**src/rtl/decode_stage_if.sv**
```systemverilog
// Fetch/execute-facing signal bundle of the decode stage.
// master drives the fetch side and consumes the decoded word; slave is the stage itself.
interface decode_stage_if #(
  parameter int XLEN = 32
);
  logic            flush;
  logic            drain_done;
  logic            in_valid;
  logic            in_ready;
  logic [31:0]     in_instr;
  logic [XLEN-1:0] in_pc;
  logic            out_valid;
  logic            out_ready;
  logic [31:0]     out_instr;
  logic [XLEN-1:0] out_pc;
  logic            out_branch;
  logic            out_jump;
  logic            out_is_jalr;
  logic [3:0]      out_alu_op;
  logic            out_alu_src_a;
  logic            out_alu_src_b;
  logic            out_reg_write;
  logic            out_mem_read;
  logic            out_mem_write;
  logic            out_mul_div;
  logic [1:0]      out_wb_src;
  logic [2:0]      out_immd_type;
  logic            out_csr_op;
  logic            out_csr_immd;
  logic [2:0]      out_csr_op_type;
  logic [2:0]      out_exc;
  logic            out_fence_i;

  modport master (
    output flush, drain_done, in_valid, in_instr, in_pc, out_ready,
    input  in_ready, out_valid, out_instr, out_pc, out_branch, out_jump, out_is_jalr,
           out_alu_op, out_alu_src_a, out_alu_src_b, out_reg_write, out_mem_read,
           out_mem_write, out_mul_div, out_wb_src, out_immd_type, out_csr_op,
           out_csr_immd, out_csr_op_type, out_exc, out_fence_i
  );

  modport slave (
    input  flush, drain_done, in_valid, in_instr, in_pc, out_ready,
    output in_ready, out_valid, out_instr, out_pc, out_branch, out_jump, out_is_jalr,
           out_alu_op, out_alu_src_a, out_alu_src_b, out_reg_write, out_mem_read,
           out_mem_write, out_mul_div, out_wb_src, out_immd_type, out_csr_op,
           out_csr_immd, out_csr_op_type, out_exc, out_fence_i
  );
endinterface

```
**src/rtl/decode_stage.sv**
```systemverilog
// Registered RV32I(+M, Zicsr, Zifencei) decode stage with valid/ready handshake,
// flush, and a drain state machine that serialises FENCE.I and (optionally) MRET.
module decode_stage #(
  parameter int XLEN           = 32,
  parameter bit M_EXT          = 1'b1,
  parameter bit ZICSR          = 1'b1,
  parameter bit ZIFENCEI       = 1'b1,
  parameter bit SERIALIZE_MRET = 1'b1
) (
  input logic           clk,
  input logic           rst,
  decode_stage_if.slave bus
);

  typedef enum logic [0:0] {
    RUN   = 1'b0,
    DRAIN = 1'b1
  } state_t;

  typedef struct packed {
    logic       branch;
    logic       jump;
    logic       is_jalr;
    logic [3:0] alu_op;
    logic       alu_src_a;
    logic       alu_src_b;
    logic       reg_write;
    logic       mem_read;
    logic       mem_write;
    logic       mul_div;
    logic [1:0] wb_src;
    logic [2:0] immd_type;
    logic       csr_op;
    logic       csr_immd;
    logic [2:0] csr_op_type;
    logic [2:0] exc;
    logic       fence_i;
  } ctl_t;

  localparam logic [4:0] OPC_LOAD   = 5'b00000;
  localparam logic [4:0] OPC_MISC   = 5'b00011;
  localparam logic [4:0] OPC_OPIMM  = 5'b00100;
  localparam logic [4:0] OPC_AUIPC  = 5'b00101;
  localparam logic [4:0] OPC_STORE  = 5'b01000;
  localparam logic [4:0] OPC_OP     = 5'b01100;
  localparam logic [4:0] OPC_LUI    = 5'b01101;
  localparam logic [4:0] OPC_BRANCH = 5'b11000;
  localparam logic [4:0] OPC_JALR   = 5'b11001;
  localparam logic [4:0] OPC_JAL    = 5'b11011;
  localparam logic [4:0] OPC_SYSTEM = 5'b11100;

  localparam logic [1:0] WB_ALU = 2'b00;
  localparam logic [1:0] WB_MEM = 2'b01;
  localparam logic [1:0] WB_PC4 = 2'b10;
  localparam logic [1:0] WB_CSR = 2'b11;

  localparam logic [2:0] IMM_I   = 3'b000;
  localparam logic [2:0] IMM_S   = 3'b001;
  localparam logic [2:0] IMM_B   = 3'b010;
  localparam logic [2:0] IMM_U   = 3'b011;
  localparam logic [2:0] IMM_J   = 3'b100;
  localparam logic [2:0] IMM_CSR = 3'b101;

  localparam logic [2:0] CSR_MRET = 3'b110;

  function automatic ctl_t ctl_idle();
    ctl_t c;
    c           = '0;
    c.alu_src_a = 1'b1;
    return c;
  endfunction

  // Base integer ALU encoding; SUB/SRA are selected separately from funct7.
  function automatic logic [3:0] alu_base(input logic [2:0] f3);
    logic [3:0] op;
    case (f3)
      3'b000:  op = 4'b0000;
      3'b001:  op = 4'b0010;
      3'b010:  op = 4'b0011;
      3'b011:  op = 4'b0100;
      3'b100:  op = 4'b0101;
      3'b101:  op = 4'b0110;
      3'b110:  op = 4'b1000;
      3'b111:  op = 4'b1001;
      default: op = 4'b0000;
    endcase
    return op;
  endfunction

  state_t          state_r;
  state_t          state_nxt_s;
  logic            out_valid_r;
  logic [31:0]     out_instr_r;
  logic [XLEN-1:0] out_pc_r;
  ctl_t            ctl_r;
  ctl_t            dec_s;
  ctl_t            ctl_s;
  logic            illegal_s;
  logic            in_ready_s;
  logic            accept_s;
  logic            serialize_s;

  logic [4:0]  opcode_s;
  logic [2:0]  funct3_s;
  logic [6:0]  funct7_s;
  logic [11:0] funct12_s;

  assign opcode_s  = bus.in_instr[6:2];
  assign funct3_s  = bus.in_instr[14:12];
  assign funct7_s  = bus.in_instr[31:25];
  assign funct12_s = bus.in_instr[31:20];

  assign in_ready_s = (state_r == RUN) & (~out_valid_r | bus.out_ready) & ~bus.flush & ~rst;
  assign accept_s   = bus.in_valid & in_ready_s;

  // Combinational decode of the offered instruction word.
  always_comb begin
    dec_s     = ctl_idle();
    illegal_s = 1'b0;
    if (bus.in_instr[1:0] != 2'b11) begin
      illegal_s = 1'b1;
    end else begin
      case (opcode_s)
        OPC_LOAD: begin
          dec_s.wb_src    = WB_MEM;
          dec_s.alu_src_b = 1'b1;
          dec_s.immd_type = IMM_I;
          dec_s.reg_write = 1'b1;
          dec_s.mem_read  = 1'b1;
          illegal_s       = (funct3_s == 3'b011) | (funct3_s[2:1] == 2'b11);
        end
        OPC_STORE: begin
          dec_s.mem_write = 1'b1;
          dec_s.alu_src_b = 1'b1;
          dec_s.immd_type = IMM_S;
          illegal_s       = (funct3_s > 3'b010);
        end
        OPC_AUIPC: begin
          dec_s.alu_src_a = 1'b0;
          dec_s.alu_src_b = 1'b1;
          dec_s.immd_type = IMM_U;
          dec_s.reg_write = 1'b1;
        end
        OPC_LUI: begin
          dec_s.alu_src_b = 1'b1;
          dec_s.immd_type = IMM_U;
          dec_s.alu_op    = 4'b1010;
          dec_s.reg_write = 1'b1;
        end
        OPC_JAL: begin
          dec_s.jump      = 1'b1;
          dec_s.immd_type = IMM_J;
          dec_s.wb_src    = WB_PC4;
          dec_s.reg_write = 1'b1;
        end
        OPC_JALR: begin
          dec_s.jump      = 1'b1;
          dec_s.is_jalr   = 1'b1;
          dec_s.immd_type = IMM_I;
          dec_s.wb_src    = WB_PC4;
          dec_s.reg_write = 1'b1;
        end
        OPC_BRANCH: begin
          dec_s.branch    = 1'b1;
          dec_s.immd_type = IMM_B;
          case (funct3_s[2:1])
            2'b00:   dec_s.alu_op = 4'b0001;
            2'b10:   dec_s.alu_op = 4'b0011;
            2'b11:   dec_s.alu_op = 4'b0100;
            default: illegal_s    = 1'b1;
          endcase
        end
        OPC_OP: begin
          dec_s.reg_write = 1'b1;
          dec_s.alu_src_b = ~bus.in_instr[5];
          case (funct7_s)
            7'b0000000: dec_s.alu_op = alu_base(funct3_s);
            7'b0100000: begin
              case (funct3_s)
                3'b000:  dec_s.alu_op = 4'b0001;
                3'b101:  dec_s.alu_op = 4'b0111;
                default: illegal_s    = 1'b1;
              endcase
            end
            7'b0000001: begin
              if (M_EXT) begin
                dec_s.mul_div = 1'b1;
                dec_s.alu_op  = funct3_s[2] ? 4'b1100 : 4'b1011;
              end else begin
                illegal_s = 1'b1;
              end
            end
            default: illegal_s = 1'b1;
          endcase
        end
        OPC_OPIMM: begin
          // funct7 is immediate data except on the shift encodings.
          dec_s.reg_write = 1'b1;
          dec_s.alu_src_b = ~bus.in_instr[5];
          dec_s.immd_type = IMM_I;
          case (funct3_s)
            3'b001: begin
              dec_s.alu_op = 4'b0010;
              illegal_s    = (funct7_s != 7'b0000000);
            end
            3'b101: begin
              case (funct7_s)
                7'b0000000: dec_s.alu_op = 4'b0110;
                7'b0100000: dec_s.alu_op = 4'b0111;
                default:    illegal_s    = 1'b1;
              endcase
            end
            default: dec_s.alu_op = alu_base(funct3_s);
          endcase
        end
        OPC_MISC: begin
          case (funct3_s)
            3'b000: dec_s.fence_i = 1'b0;
            3'b001: begin
              if (ZIFENCEI) begin
                dec_s.fence_i = 1'b1;
              end else begin
                illegal_s = 1'b1;
              end
            end
            default: illegal_s = 1'b1;
          endcase
        end
        OPC_SYSTEM: begin
          dec_s.wb_src    = WB_CSR;
          dec_s.immd_type = IMM_CSR;
          dec_s.csr_immd  = funct3_s[2];
          case (funct3_s[1:0])
            2'b00: begin
              if (funct3_s[2]) begin
                illegal_s = 1'b1;
              end else begin
                case (funct12_s)
                  12'h000: dec_s.exc[0] = 1'b1;
                  12'h001: dec_s.exc[1] = 1'b1;
                  12'h302: begin
                    if (ZICSR) begin
                      dec_s.csr_op      = 1'b1;
                      dec_s.csr_op_type = CSR_MRET;
                    end else begin
                      illegal_s = 1'b1;
                    end
                  end
                  default: illegal_s = 1'b1;
                endcase
              end
            end
            default: begin
              if (ZICSR) begin
                dec_s.reg_write   = 1'b1;
                dec_s.csr_op      = 1'b1;
                dec_s.csr_op_type = {1'b0, funct3_s[1:0]};
              end else begin
                illegal_s = 1'b1;
              end
            end
          endcase
        end
        default: illegal_s = 1'b1;
      endcase
    end

    // An illegal word must never reach a side-effecting datapath enable.
    ctl_s           = dec_s;
    ctl_s.reg_write = dec_s.reg_write & ~illegal_s;
    ctl_s.mem_read  = dec_s.mem_read & ~illegal_s;
    ctl_s.mem_write = dec_s.mem_write & ~illegal_s;
    ctl_s.branch    = dec_s.branch & ~illegal_s;
    ctl_s.jump      = dec_s.jump & ~illegal_s;
    ctl_s.csr_op    = dec_s.csr_op & ~illegal_s;
    ctl_s.mul_div   = dec_s.mul_div & ~illegal_s;
    ctl_s.fence_i   = dec_s.fence_i & ~illegal_s;
    ctl_s.exc[2]    = illegal_s;
  end

  assign serialize_s = ctl_s.fence_i
                     | (SERIALIZE_MRET & ctl_s.csr_op & (ctl_s.csr_op_type == CSR_MRET));

  // Drain FSM state register.
  always_ff @(posedge clk) begin
    if (rst) begin
      state_r <= RUN;
    end else begin
      state_r <= state_nxt_s;
    end
  end

  // Drain FSM next-state logic.
  always_comb begin
    state_nxt_s = state_r;
    case (state_r)
      RUN: begin
        if (accept_s & serialize_s) begin
          state_nxt_s = DRAIN;
        end else begin
          state_nxt_s = RUN;
        end
      end
      DRAIN: begin
        if (bus.drain_done | bus.flush) begin
          state_nxt_s = RUN;
        end else begin
          state_nxt_s = DRAIN;
        end
      end
      default: state_nxt_s = RUN;
    endcase
  end

  // Output pipeline register; flush takes priority over consume and accept.
  always_ff @(posedge clk) begin
    if (rst) begin
      out_valid_r <= 1'b0;
      out_instr_r <= 32'h0000_0000;
      out_pc_r    <= {XLEN{1'b0}};
      ctl_r       <= ctl_idle();
    end else if (bus.flush) begin
      out_valid_r <= 1'b0;
    end else if (accept_s) begin
      out_valid_r <= 1'b1;
      out_instr_r <= bus.in_instr;
      out_pc_r    <= bus.in_pc;
      ctl_r       <= ctl_s;
    end else if (bus.out_ready) begin
      out_valid_r <= 1'b0;
    end
  end

  assign bus.in_ready        = in_ready_s;
  assign bus.out_valid       = out_valid_r;
  assign bus.out_instr       = out_instr_r;
  assign bus.out_pc          = out_pc_r;
  assign bus.out_branch      = ctl_r.branch;
  assign bus.out_jump        = ctl_r.jump;
  assign bus.out_is_jalr     = ctl_r.is_jalr;
  assign bus.out_alu_op      = ctl_r.alu_op;
  assign bus.out_alu_src_a   = ctl_r.alu_src_a;
  assign bus.out_alu_src_b   = ctl_r.alu_src_b;
  assign bus.out_reg_write   = ctl_r.reg_write;
  assign bus.out_mem_read    = ctl_r.mem_read;
  assign bus.out_mem_write   = ctl_r.mem_write;
  assign bus.out_mul_div     = ctl_r.mul_div;
  assign bus.out_wb_src      = ctl_r.wb_src;
  assign bus.out_immd_type   = ctl_r.immd_type;
  assign bus.out_csr_op      = ctl_r.csr_op;
  assign bus.out_csr_immd    = ctl_r.csr_immd;
  assign bus.out_csr_op_type = ctl_r.csr_op_type;
  assign bus.out_exc         = ctl_r.exc;
  assign bus.out_fence_i     = ctl_r.fence_i;

endmodule

```
**src/flat_wrapper.sv**
```systemverilog
// flat-port wrapper written by rule: the top's interface ports become plain ports
module decode_stage_flat 
#(
  parameter int XLEN           = 32,
  parameter bit M_EXT          = 1'b1,
  parameter bit ZICSR          = 1'b1,
  parameter bit ZIFENCEI       = 1'b1,
  parameter bit SERIALIZE_MRET = 1'b1
)
  (clk, rst, bus_flush, bus_drain_done, bus_in_valid, bus_in_instr, bus_in_pc, bus_out_ready, bus_in_ready, bus_out_valid, bus_out_instr, bus_out_pc, bus_out_branch, bus_out_jump, bus_out_is_jalr, bus_out_alu_op, bus_out_alu_src_a, bus_out_alu_src_b, bus_out_reg_write, bus_out_mem_read, bus_out_mem_write, bus_out_mul_div, bus_out_wb_src, bus_out_immd_type, bus_out_csr_op, bus_out_csr_immd, bus_out_csr_op_type, bus_out_exc, bus_out_fence_i);
  decode_stage_if #(.XLEN(XLEN)) bus_i ();
  input logic clk;
  input logic rst;
  input wire logic [$bits(bus_i.flush)-1:0] bus_flush;
  input wire logic [$bits(bus_i.drain_done)-1:0] bus_drain_done;
  input wire logic [$bits(bus_i.in_valid)-1:0] bus_in_valid;
  input wire logic [$bits(bus_i.in_instr)-1:0] bus_in_instr;
  input wire logic [$bits(bus_i.in_pc)-1:0] bus_in_pc;
  input wire logic [$bits(bus_i.out_ready)-1:0] bus_out_ready;
  output wire logic [$bits(bus_i.in_ready)-1:0] bus_in_ready;
  output wire logic [$bits(bus_i.out_valid)-1:0] bus_out_valid;
  output wire logic [$bits(bus_i.out_instr)-1:0] bus_out_instr;
  output wire logic [$bits(bus_i.out_pc)-1:0] bus_out_pc;
  output wire logic [$bits(bus_i.out_branch)-1:0] bus_out_branch;
  output wire logic [$bits(bus_i.out_jump)-1:0] bus_out_jump;
  output wire logic [$bits(bus_i.out_is_jalr)-1:0] bus_out_is_jalr;
  output wire logic [$bits(bus_i.out_alu_op)-1:0] bus_out_alu_op;
  output wire logic [$bits(bus_i.out_alu_src_a)-1:0] bus_out_alu_src_a;
  output wire logic [$bits(bus_i.out_alu_src_b)-1:0] bus_out_alu_src_b;
  output wire logic [$bits(bus_i.out_reg_write)-1:0] bus_out_reg_write;
  output wire logic [$bits(bus_i.out_mem_read)-1:0] bus_out_mem_read;
  output wire logic [$bits(bus_i.out_mem_write)-1:0] bus_out_mem_write;
  output wire logic [$bits(bus_i.out_mul_div)-1:0] bus_out_mul_div;
  output wire logic [$bits(bus_i.out_wb_src)-1:0] bus_out_wb_src;
  output wire logic [$bits(bus_i.out_immd_type)-1:0] bus_out_immd_type;
  output wire logic [$bits(bus_i.out_csr_op)-1:0] bus_out_csr_op;
  output wire logic [$bits(bus_i.out_csr_immd)-1:0] bus_out_csr_immd;
  output wire logic [$bits(bus_i.out_csr_op_type)-1:0] bus_out_csr_op_type;
  output wire logic [$bits(bus_i.out_exc)-1:0] bus_out_exc;
  output wire logic [$bits(bus_i.out_fence_i)-1:0] bus_out_fence_i;
  assign bus_i.flush = bus_flush;
  assign bus_i.drain_done = bus_drain_done;
  assign bus_i.in_valid = bus_in_valid;
  assign bus_i.in_instr = bus_in_instr;
  assign bus_i.in_pc = bus_in_pc;
  assign bus_i.out_ready = bus_out_ready;
  assign bus_in_ready = bus_i.in_ready;
  assign bus_out_valid = bus_i.out_valid;
  assign bus_out_instr = bus_i.out_instr;
  assign bus_out_pc = bus_i.out_pc;
  assign bus_out_branch = bus_i.out_branch;
  assign bus_out_jump = bus_i.out_jump;
  assign bus_out_is_jalr = bus_i.out_is_jalr;
  assign bus_out_alu_op = bus_i.out_alu_op;
  assign bus_out_alu_src_a = bus_i.out_alu_src_a;
  assign bus_out_alu_src_b = bus_i.out_alu_src_b;
  assign bus_out_reg_write = bus_i.out_reg_write;
  assign bus_out_mem_read = bus_i.out_mem_read;
  assign bus_out_mem_write = bus_i.out_mem_write;
  assign bus_out_mul_div = bus_i.out_mul_div;
  assign bus_out_wb_src = bus_i.out_wb_src;
  assign bus_out_immd_type = bus_i.out_immd_type;
  assign bus_out_csr_op = bus_i.out_csr_op;
  assign bus_out_csr_immd = bus_i.out_csr_immd;
  assign bus_out_csr_op_type = bus_i.out_csr_op_type;
  assign bus_out_exc = bus_i.out_exc;
  assign bus_out_fence_i = bus_i.out_fence_i;
  decode_stage #(.XLEN(XLEN), .M_EXT(M_EXT), .ZICSR(ZICSR), .ZIFENCEI(ZIFENCEI), .SERIALIZE_MRET(SERIALIZE_MRET)) u_core (.clk(clk), .rst(rst), .bus(bus_i));
endmodule
```
**config.mk**
```make
export PLATFORM = asap7
export DESIGN_NAME = decode_stage_flat
export DESIGN_NICKNAME = d
export VERILOG_FILES = /design/src/rtl/decode_stage_if.sv /design/src/rtl/decode_stage.sv /design/src/flat_wrapper.sv
export SDC_FILE = /design/constraint.sdc
export NUM_CORES = 1
export LEC_CHECK = 0
export ABC_AREA = 1
export BUFFER_PORTS_ARGS = -buffer_cell BUFx4_ASAP7_75t_R
export CAP_MARGIN = 20
export CORE_MARGIN = 1
export CORE_UTILIZATION = 57
export CORNER = BC
export CTS_CLUSTER_DIAMETER = 20
export DETAILED_ROUTE_END_ITERATION = 16
export GPL_ROUTABILITY_DRIVEN = 0
export PLACE_DENSITY = 0.91
export SLEW_MARGIN = 20
export SYNTH_ARGS = -nofsm -noshare
export SYNTH_HDL_FRONTEND = slang
export SYNTH_SLANG_ARGS = --single-unit
```
**constraint.sdc**
```tcl
# times in ps, capacitances in fF
create_clock -name clk -period 350 [get_ports clk]
set_input_delay 70 -clock clk [delete_from_list [all_inputs] [get_ports clk]]
set_output_delay 70 -clock clk [all_outputs]
set_load 0.5 [all_outputs]
```
==> results of run 1 <==
==> how the worst max path moves through the flow <==
| stage | slack (ps) | endpoint | depth (start not counted) |
|---|---|---|---|
| floorplan | 118 | u_core.bus.out_exc[2]$_SDFFE_PP0P_ | 10 |
| global placement | 77 | u_core.bus.out_alu_src_b$_SDFFE_PP0P_ | 8 |
| detailed placement | 73 | u_core.bus.out_alu_src_b$_SDFFE_PP0P_ | 8 |
| CTS | 114 | bus_in_ready | 4 |
| global route | 110 | bus_in_ready | 4 |
| finish | 114 | bus_in_ready | 4 |
==> cell type report <==
class | count | area, um2
multi-input cells | 349 | 36.1
repair buffers | 167 | 17.1
well taps | 82 | 2.39
flip-flops and latches | 93 | 27.1
inverters | 124 | 5.53
clock buffers | 14 | 1.74
fillers | 630 | 33.2
==> registers in the layout, indices dropped and copies added, names as in the netlist <==
| signal | flops |
|---|---|
| u_core.bus.out_is_jalr | 1 |
| u_core.bus.out_mem_read | 1 |
| u_core.state_r | 1 |
| u_core.bus.out_csr_op | 1 |
| u_core.bus.out_branch | 1 |
| u_core.bus.out_reg_write | 1 |
| u_core.bus.out_csr_immd | 1 |
| u_core.bus.out_fence_i | 1 |
| u_core.bus.out_exc | 3 |
| u_core.bus.out_csr_op_type | 3 |
| u_core.bus.out_pc | 32 |
| u_core.bus.out_alu_src_a | 1 |
| u_core.bus.out_instr | 32 |
| u_core.bus.out_jump | 1 |
| u_core.bus.out_mem_write | 1 |
| u_core.bus.out_alu_op | 4 |
| u_core.bus.out_mul_div | 1 |
| u_core.bus.out_valid | 1 |
| u_core.bus.out_alu_src_b | 1 |
| u_core.bus.out_wb_src | 2 |
| u_core.bus.out_immd_type | 3 |
==> placed cells by master (no fill, tap or decap), types with 8 or more instances in the layout <==
master / netlist / final
AND2x2_ASAP7_75t_R: 13 / 13
AND3x1_ASAP7_75t_R: 8 / 8
AO21x1_ASAP7_75t_R: 17 / 17
AOI21x1_ASAP7_75t_R: 28 / 28
BUFx4_ASAP7_75t_R: 0 / 171
DFFHQNx1_ASAP7_75t_R: 93 / 93
INVx1_ASAP7_75t_R: 119 / 119
NAND2x1_ASAP7_75t_R: 49 / 49
NAND3x1_ASAP7_75t_R: 11 / 11
NOR2x1_ASAP7_75t_R: 46 / 45
OA21x2_ASAP7_75t_R: 132 / 132
OAI21x1_ASAP7_75t_R: 12 / 12
==> stage by stage <==
step                      utilization (%)  power, W  worst slack [ps]  hold WS [ps]
after floorplan                         -  0.000540               118          44.1
after global placement               71.6  0.000604              77.2          46.6
after detailed placement             71.6  0.000607              72.7          45.7
after CTS                            73.0  0.000843               114          38.1
after global routing                 73.0  0.000860               110          36.3
final                                73.0  0.000841               114          39.2
==> cells by family after synthesis <==
kind of cell	Yosys count	share of synthesized area (%)
compound gates	196	28.9
flops	93	38.1
buf+inv	157	11.3
simple gates	153	21.7
==> critical path, delay by kind of cell <==
family	cells	cell delay [ps]
buffers and inverters	3	62
AND/OR/NAND/NOR	1	31
==> power by group through the flow <==
stage	clock network [W]	logic (W)	registers, W
2_1_floorplan	0	0.000101	0.000439
3_3_place_gp	0	0.000165	0.000440
3_5_place_dp	0	0.000167	0.000440
4_1_cts	0.000251	0.000168	0.000425
5_1_grt	0.000261	0.000174	0.000425
6_report	0.000249	0.000167	0.000425
==> per-layer routing <==
layer	track usage, %	vias to the layer above
M5	4.76	0
M3	22.2	379
M4	2.98	108
M2	24.8	2943
M1	-	2180
M7	0	-
M6	0	0
==> results.cfg, run 1 <==
[outcome]
run_status = finished clean

[clocking]
hold_buffers = 0
numClockSinks = 93
post-cts-setup-buffer-count = 0
cts-htree-levels = 3
numCtsBuffers = 9
cts.root.buffer_cell = BUFx4_ASAP7_75t_R
clk-insertion-delay-late_ps = 48
clock_tree_from_tritoncts = done
clock_path_buffers = 2
postCtsResizedCells = 0
clk_pin_slew_worst_paths_ps = 20

[worst_setup_path]
timing.critical_path.arrival_ps = 166
setup.worst_path.class = input port to output port
required_ps = 280
cp-start-kind = input port
crit_path_frequent_cell = BUFx4_ASAP7_75t_R
critPathCaptureType = output port
max_stage_delay_ps = 32
worstRegToRegCells = 8
reg2reg_setup_slack_ps = 129
r2r-end = u_core.bus.out_alu_op[3]$_SDFFE_PP0P_
crit_path_max_fanout = 23
critical-path-slowest-cell = BUFx4_ASAP7_75t_R
timing.critical_path.cells = BUFx4, INVx2, AND4x2, BUFx4
regToRegStartpoint = u_core.bus.out_valid$_SDFFE_PP0P_
worstSetupStartpoint = rst

[floorplanning]
die_y_um = 13.2
num_rows = 41
die_outline_area_um2 = 174
num_io_pins = 163
core_area_um2 = 123
floorplan.initialDensity_pct = 57.8
width_of_the_die_um = 13.2

[layout]
area_growth_syn_to_layout_pct = 26.3
drive_gt1_share_pct = 46.7
fin_area_um2 = 89.9
antenna_cells_inserted = 0
final_nets = 814
finish.cell_count_without_fillers = 829

[synth]
ys_seq_elements = 93
synth.cell_area_um2 = 71.2
synth_most_common_cell = OA21x2_ASAP7_75t_R
async_flop_share_pct = 0
synthesis.nets = 669
netlist_top_cells_area = DFFHQNx1_ASAP7_75t_R (38%), OA21x2_ASAP7_75t_R (19%), INVx1_ASAP7_75t_R (7.3%)
yosys_warnings = 1
synth.distinct_cells = 31
netlist_instances = 599
synth_ff_type = DFFHQNx1_ASAP7_75t_R
syn_avg_cell_area_um2 = 0.119
yosysTopAreaCellShare_pct = 38.1
ys_seq_area_share_pct = 38.1
synth.cells.most_frequent = OA21x2_ASAP7_75t_R (132), INVx1_ASAP7_75t_R (119), DFFHQNx1_ASAP7_75t_R (93)
yosys.area.top_type = DFFHQNx1_ASAP7_75t_R

[power_and_ir_drop]
share_clk_of_total_power_pct = 29.6
netSwitchingFraction_pct = 25.0
intPower_w = 0.000630
max-vdd-ir-drop_v = 0.00705
p_sw_w = 0.000210
cellLeakagePower_nw = 60.5
power.density_mw_per_mm2 = 9350
seq_power_share_pct = 50.5
power.combinational.fraction_pct = 19.9

[timing]
final_setup_violating_endpoints = 0
achievable-frequency_mhz = 4240
final_min_period_over_clock_period_pct = 67.3
worst_slew_pin_slew_ps = 160
fin_setup_tns_ps = 0
unrepaired_setup_endpoints_after_global_routing = false
timing_hold_violations_final = 0
period_needed_ps = 236
slew_viol_final = 0
max_slew_headroom_pct = 50.0
clock_skew_ps = 2.64

[route]
detail_route.wirelength_um = 1590
detailroute.via_count = 5610
routed.top_layer = M5
drc_violations = 0
routed_wire_length_per_instance_um = 1.92
detail_route.first_pass.iterations = 4
wl_m4_um = 146
detailroute.wirelength.m3_um = 775
drt.antenna.violating_nets = 0
wire_length_the_detailed_router_placed_on_m2_um = 581
post_drt_via_cell_ratio = 6.77
drt-initial-drc-count = 97

[placement]
placed_cells_incl_taps = 815
hpwlAfterDp_um = 1210
io_buffers = 162
placedInstanceArea_um2 = 88.2

[worst_hold_path]
min_from = bus_in_pc[3]
whs_endpoint = u_core.bus.out_pc[3]$_SDFFE_PP0P_
hold_removal_path_class = input port to flop
min_delay_path_depth = 2

[grt]
grtUsageTotal_pct = 11.1
grt_overflow_total = 0
first_pass_grt_wire_length_um = 2560
vias_in_the_first_global_route = 5391
grt_start_max_net_pins = 73

[run]
cap_violations = 0
(Power assumes the default switching activity.)
==> run 2: changes to the inputs <==
Settings changed: CORE_UTILIZATION 57 to 48, PLACE_DENSITY 0.91 to 0.82.
Clock period 350 ps to 210 ps, I/O delays scaled along.
==> run 2 against run 1 <==
  * Clock power up 74%
  * Register-to-register slack worse by 120 ps
  * Critical endpoint is now u_core.bus.out_exc[1]$_SDFFE_PP0P_
  * Utilization down 7.9 points
  * Critical path type is now flop to flop
==> results.cfg, run 2 (synthesis gave the netlist of run 1 again) <==
[outcome]
run_status = finished clean

[worst_setup_path]
critical-path-slowest-cell = DFFHQNx1_ASAP7_75t_R
crit_path_frequent_cell = OR4x1_ASAP7_75t_R
setup.worst_path.class = flop to flop
crit_path_max_fanout = 10
required_ps = 250
timing.critical_path.arrival_ps = 241
timing.critical_path.cells = NOR2x1, BUFx3, OR4x1, NOR2x2, BUFx6f, NAND2x1, OR4x1, AOI21x1
max_stage_delay_ps = 43
critPathCaptureType = flop
cp-start-kind = flop

[clocking]
cts.root.buffer_cell = BUFx4_ASAP7_75t_R
cts-htree-levels = 3
numClockSinks = 93
hold_buffers = 0
clock_path_buffers = 2
clk_pin_slew_worst_paths_ps = 23
postCtsResizedCells = 0
clk-insertion-delay-late_ps = 48
clock_tree_from_tritoncts = done
numCtsBuffers = 9

[run]
cap_violations = 0

[timing]
unrepaired_setup_endpoints_after_global_routing = false
max_slew_headroom_pct = 43.0
final_setup_violating_endpoints = 0
final_min_period_over_clock_period_pct = 96.1
period_needed_ps = 202
worst_slew_pin_slew_ps = 182
clock_skew_ps = 2.40
timing_hold_violations_final = 0
fin_hold_ws_ps = 3.29
slew_viol_final = 0
achievable-frequency_mhz = 4950

[worst_hold_path]
hold_removal_path_class = input port to flop

[floorplanning]
die_y_um = 14.2
core_area_um2 = 144
num_rows = 44
width_of_the_die_um = 14.2
floorplan.initialDensity_pct = 49.3
num_io_pins = 163
die_outline_area_um2 = 201

[placement]
hpwlAfterDp_um = 1300
placed_cells_incl_taps = 855
placedInstanceArea_um2 = 91.7
io_buffers = 162

[layout]
finish.cell_count_without_fillers = 873
fin_area_um2 = 94.0
layout_commonest_cell = BUFx4_ASAP7_75t_R
layout_common_cells = BUFx4_ASAP7_75t_R (171), OA21x2_ASAP7_75t_R (132), INVx1_ASAP7_75t_R (119), DFFHQNx1_ASAP7_75t_R (93), NAND2x1_ASAP7_75t_R (49)
finalCoreUtilization_pct = 65.1
area_growth_syn_to_layout_pct = 31.9
drive_gt1_share_pct = 49.3
antenna_cells_inserted = 0
final_nets = 850

[route]
post_drt_via_cell_ratio = 6.49
detailroute.via_count = 5666
drc_violations = 0
drt-initial-drc-count = 100
routed_wire_length_per_instance_um = 1.89
detail_route.wirelength_um = 1650
detail_route.first_pass.iterations = 2
drt.antenna.violating_nets = 0

[power_and_ir_drop]
max-vdd-ir-drop_v = 0.00478
cellLeakagePower_nw = 64.4
power.density_mw_per_mm2 = 15300
report.power.total_w = 0.00144

[grt]
grt_start_max_net_pins = 73
vias_in_the_first_global_route = 5533
grtUsageTotal_pct = 10.1
first_pass_grt_wire_length_um = 2600
grt_overflow_total = 0
## run 2: cell types whose count changed in the layout (fill, tap and decap cells not counted), sizes merged
| cell | before | now |
|---|---|---|
| CKINVDC | 0 | 1 |
| INV | 124 | 126 |
| BUF | 181 | 216 |
## run 2: layer usage
| metal | routed length [um] | part of all wire (%) | GRT usage, % | up-vias |
|---|---|---|---|---|
| M1 | - | - | - | 2254 |
| M2 | 591 | 36 | 21.3 | 2967 |
| M3 | 796 | 48 | 20.7 | 339 |
| M4 | 175 | 11 | 3.34 | 106 |
| M5 | 87 | 5.3 | 3.64 | 0 |
| M6 | 0 | 0 | 0 | 0 |
| M7 | 0 | 0 | 0 | - |
## run 2: power breakdown
| part | internal [W] | switching [W] |
|---|---|---|
| logic | 0.000164 | 0.000131 |
| registers | 0.000698 | 0.00000833 |
| clock network | 0.000195 | 0.000239 |
## run 2: worst paths after layout
| path | startpoint | endpoint | slack (ps) | cells past startpoint |
|---|---|---|---|---|
| max reg2reg | u_core.bus.out_valid$_SDFFE_PP0P_ | u_core.bus.out_exc[1]$_SDFFE_PP0P_ | 8 | 8 |
| min | rst | u_core.bus.out_instr[0]$_SDFFE_PP0P_ | 3 | 2 |
| min reg2reg | u_core.bus.out_mul_div$_SDFFE_PP0P_ | u_core.bus.out_mul_div$_SDFFE_PP0P_ | 46 | 2 |
| max | u_core.bus.out_valid$_SDFFE_PP0P_ | u_core.bus.out_exc[1]$_SDFFE_PP0P_ | 8 | 8 |
## run 2: through the flow
step	setup WS [ps]	TNS [ps]
floorplan	6.35	0
global placement	1.68	0
detailed placement	-1.03	-1.03
CTS	4.02	0
global route	3.29	0
finish	8.17	0
## run 2: worst max-delay path: cells and delay by family, from the launching register on
kind            cells  cell delay (ps)
buf+inv             2               35
flops               1               43
compound gates      1                9
simple gates        5              103
## run 2: area by class of cell
type / count / area (um2)
clock buffers: 13 / 1.57
clock inverters: 3 / 0.496
fillers: 749 / 50.4
inverters: 124 / 5.53
multi-input cells: 349 / 36.1
flip-flops and latches: 93 / 27.1
well taps: 88 / 2.57
repair buffers: 203 / 20.6
## run 2: timing repair
action / 4_1_cts / 5_1_grt
setup buffers: 0 / 2
hold endpoints to repair: 0 / 0
setup endpoints to repair: 0 / 1
==> run 3: changes to the inputs <==
Settings changed: GPL_TIMING_DRIVEN from default to 0.
==> run 3 against run 2 <==
  * Fmax up 0.78%
  * Power down 0.98%
  * First-iteration DRC count is 43% lower
  * Largest cell class unchanged
==> results.cfg, run 3 (synthesis gave the netlist of run 1 again) <==
[layout]
finish.cell_count_without_fillers = 860
seq_area_um2 = 27.1
multiInputGateArea_um2 = 36.1
layout_commonest_cell = BUFx4_ASAP7_75t_R
area_growth_syn_to_layout_pct = 28.8
filler_cell_count = 807
final_nets = 837
layout_common_cells = BUFx4_ASAP7_75t_R (164), OA21x2_ASAP7_75t_R (132), INVx1_ASAP7_75t_R (119), DFFHQNx1_ASAP7_75t_R (93), NAND2x1_ASAP7_75t_R (49)
drive_gt1_share_pct = 48.4
antenna_cells_inserted = 0

[floorplanning]
die_outline_area_um2 = 201
width_of_the_die_um = 14.2
die_y_um = 14.2
num_io_pins = 163
num_rows = 44
core_area_um2 = 144
floorplan.initialDensity_pct = 49.3

[clocking]
cts.root.buffer_cell = BUFx4_ASAP7_75t_R
cts-htree-levels = 3
clock_path_buffers = 2
numClockSinks = 93
clk-insertion-delay-late_ps = 48
clk_pin_slew_worst_paths_ps = 24
numCtsBuffers = 9
hold_buffers = 0
clock_tree_from_tritoncts = done

[route]
routed.top_layer = M5
detailroute.via_count = 5600
drt-initial-drc-count = 57
wire_length_the_detailed_router_placed_on_m2_um = 633
drt.antenna.violating_nets = 0
detail_route.first_pass.iterations = 2
detail_route.wirelength_um = 1640
drc_violations = 0
wl_m4_um = 148
detailroute.wirelength.m3_um = 753
post_drt_via_cell_ratio = 6.51
routed_wire_length_per_instance_um = 1.90

[worst_setup_path]
setup.worst_path.class = flop to output port
timing.critical_path.arrival_ps = 158
crit_path_max_fanout = 3
timing.critical_path.max_delay_family = simple AND/OR/NAND/NOR gates
required_ps = 168
timing.critical_path.cells = NOR2x1, INVx1, AND4x2, BUFx4f
critPathCaptureType = output port
cp.buffers_inverters = 2
critical-path-slowest-cell = DFFHQNx1_ASAP7_75t_R
max_stage_delay_ps = 43
cp-start-kind = flop

[outcome]
run_status = finished clean

[timing]
max_slew_headroom_pct = 85.6
period_needed_ps = 200
worst_slew_pin_slew_ps = 46.1
clock_skew_ps = 1.82
final_setup_violating_endpoints = 0
slew_viol_final = 0
fin_hold_ws_ps = 8.18
final_min_period_over_clock_period_pct = 95.4
unrepaired_setup_endpoints_after_global_routing = false
timing_hold_violations_final = 0
achievable-frequency_mhz = 4990

[grt]
vias_in_the_first_global_route = 5298
grt_start_max_net_pins = 16
first_pass_grt_wire_length_um = 2570
grtUsageTotal_pct = 10.1
grt_overflow_total = 0

[run]
cap_violations = 0

[placement]
hpwlAfterDp_um = 1310
io_buffers = 156
placed_cells_incl_taps = 843

[power_and_ir_drop]
share_clk_of_total_power_pct = 30.4
power.density_mw_per_mm2 = 15500
cellLeakagePower_nw = 61.7
intPower_w = 0.00104
power.combinational.fraction_pct = 19.9
max-vdd-ir-drop_v = 0.00451
netSwitchingFraction_pct = 26.7
p_sw_w = 0.000380
seq_power_share_pct = 49.7

[worst_hold_path]
hold_removal_path_class = input port to flop
[run 3: what timing repair did]
item | in CTS | in global routing
setup buffers | 0 | 1
resized for setup | 0 | 4
setup endpoints to repair | 0 | 45
[run 3: metal layers]
metal,up-vias,global-route usage (%)
M3,328,19.5
M2,2938,22.4
M5,0,4.29
M7,-,0
M6,0,0
M1,2228,-
M4,106,3.14
[run 3: final timing paths]
check | to | slack (ps) | cells after the start | startpoint
max | bus_in_ready | 10 | 4 | u_core.bus.out_valid$_SDFFE_PP0P_
min | u_core.bus.out_pc[1]$_SDFFE_PP0P_ | 8 | 2 | bus_in_pc[1]
max reg2reg | u_core.bus.out_alu_src_b$_SDFFE_PP0P_ | 10 | 8 | u_core.bus.out_valid$_SDFFE_PP0P_
min reg2reg | u_core.bus.out_reg_write$_SDFFE_PP0P_ | 46 | 2 | u_core.bus.out_reg_write$_SDFFE_PP0P_
[run 3: worst reg2reg max path, stage delays in order, from the launching register on]
cell and delay (ps):
DFFHQNx1_ASAP7_75t_R 43, NOR2x1_ASAP7_75t_R 15, OR4x1_ASAP7_75t_R 27, NOR2x1_ASAP7_75t_R 17, NAND2x1_ASAP7_75t_R 19, NOR2x2_ASAP7_75t_R 19
INVx1_ASAP7_75t_R 19, AO21x1_ASAP7_75t_R 22, AOI21x1_ASAP7_75t_R 9
[run 3: stage by stage]
step / TNS, ps / util [%] / setup slack [ps] / total power (W) / instance area (um2)
after detailed placement: -636 / 62.2 / -15.2 / 0.00102 / 89.7
final: 0 / 63.6 / 9.73 / 0.00142 / 91.8
after floorplan: 0 / - / 6.35 / 0.000900 / 71.2
after CTS: 0 / 63.4 / 2.05 / 0.00142 / 91.6
after global placement: -575 / 62.2 / -12.9 / 0.00101 / 89.7
after global routing: 0 / 63.6 / 1.68 / 0.00146 / 91.8
[run 3: cell type report]
class | instances | share of cell area [%]
buffer | 33 | 2.81
clock buffer | 12 | 1.64
clock inverter | 4 | 0.381
inverter | 124 | 6.02
multi-input combinational | 349 | 39.3
sequential | 93 | 29.6
tap | 88 | 2.80
timing repair buffer | 157 | 17.5
[run 3: power by group through the flow]
stage	Combinational, W	Clock [W]	Sequential, W
6_report	0.000283	0.000432	0.000706
2_1_floorplan	0.000168	0	0.000732
4_1_cts	0.000284	0.000435	0.000706
5_1_grt	0.000295	0.000454	0.000707
3_5_place_dp	0.000282	0	0.000733
3_3_place_gp	0.000280	0	0.000733
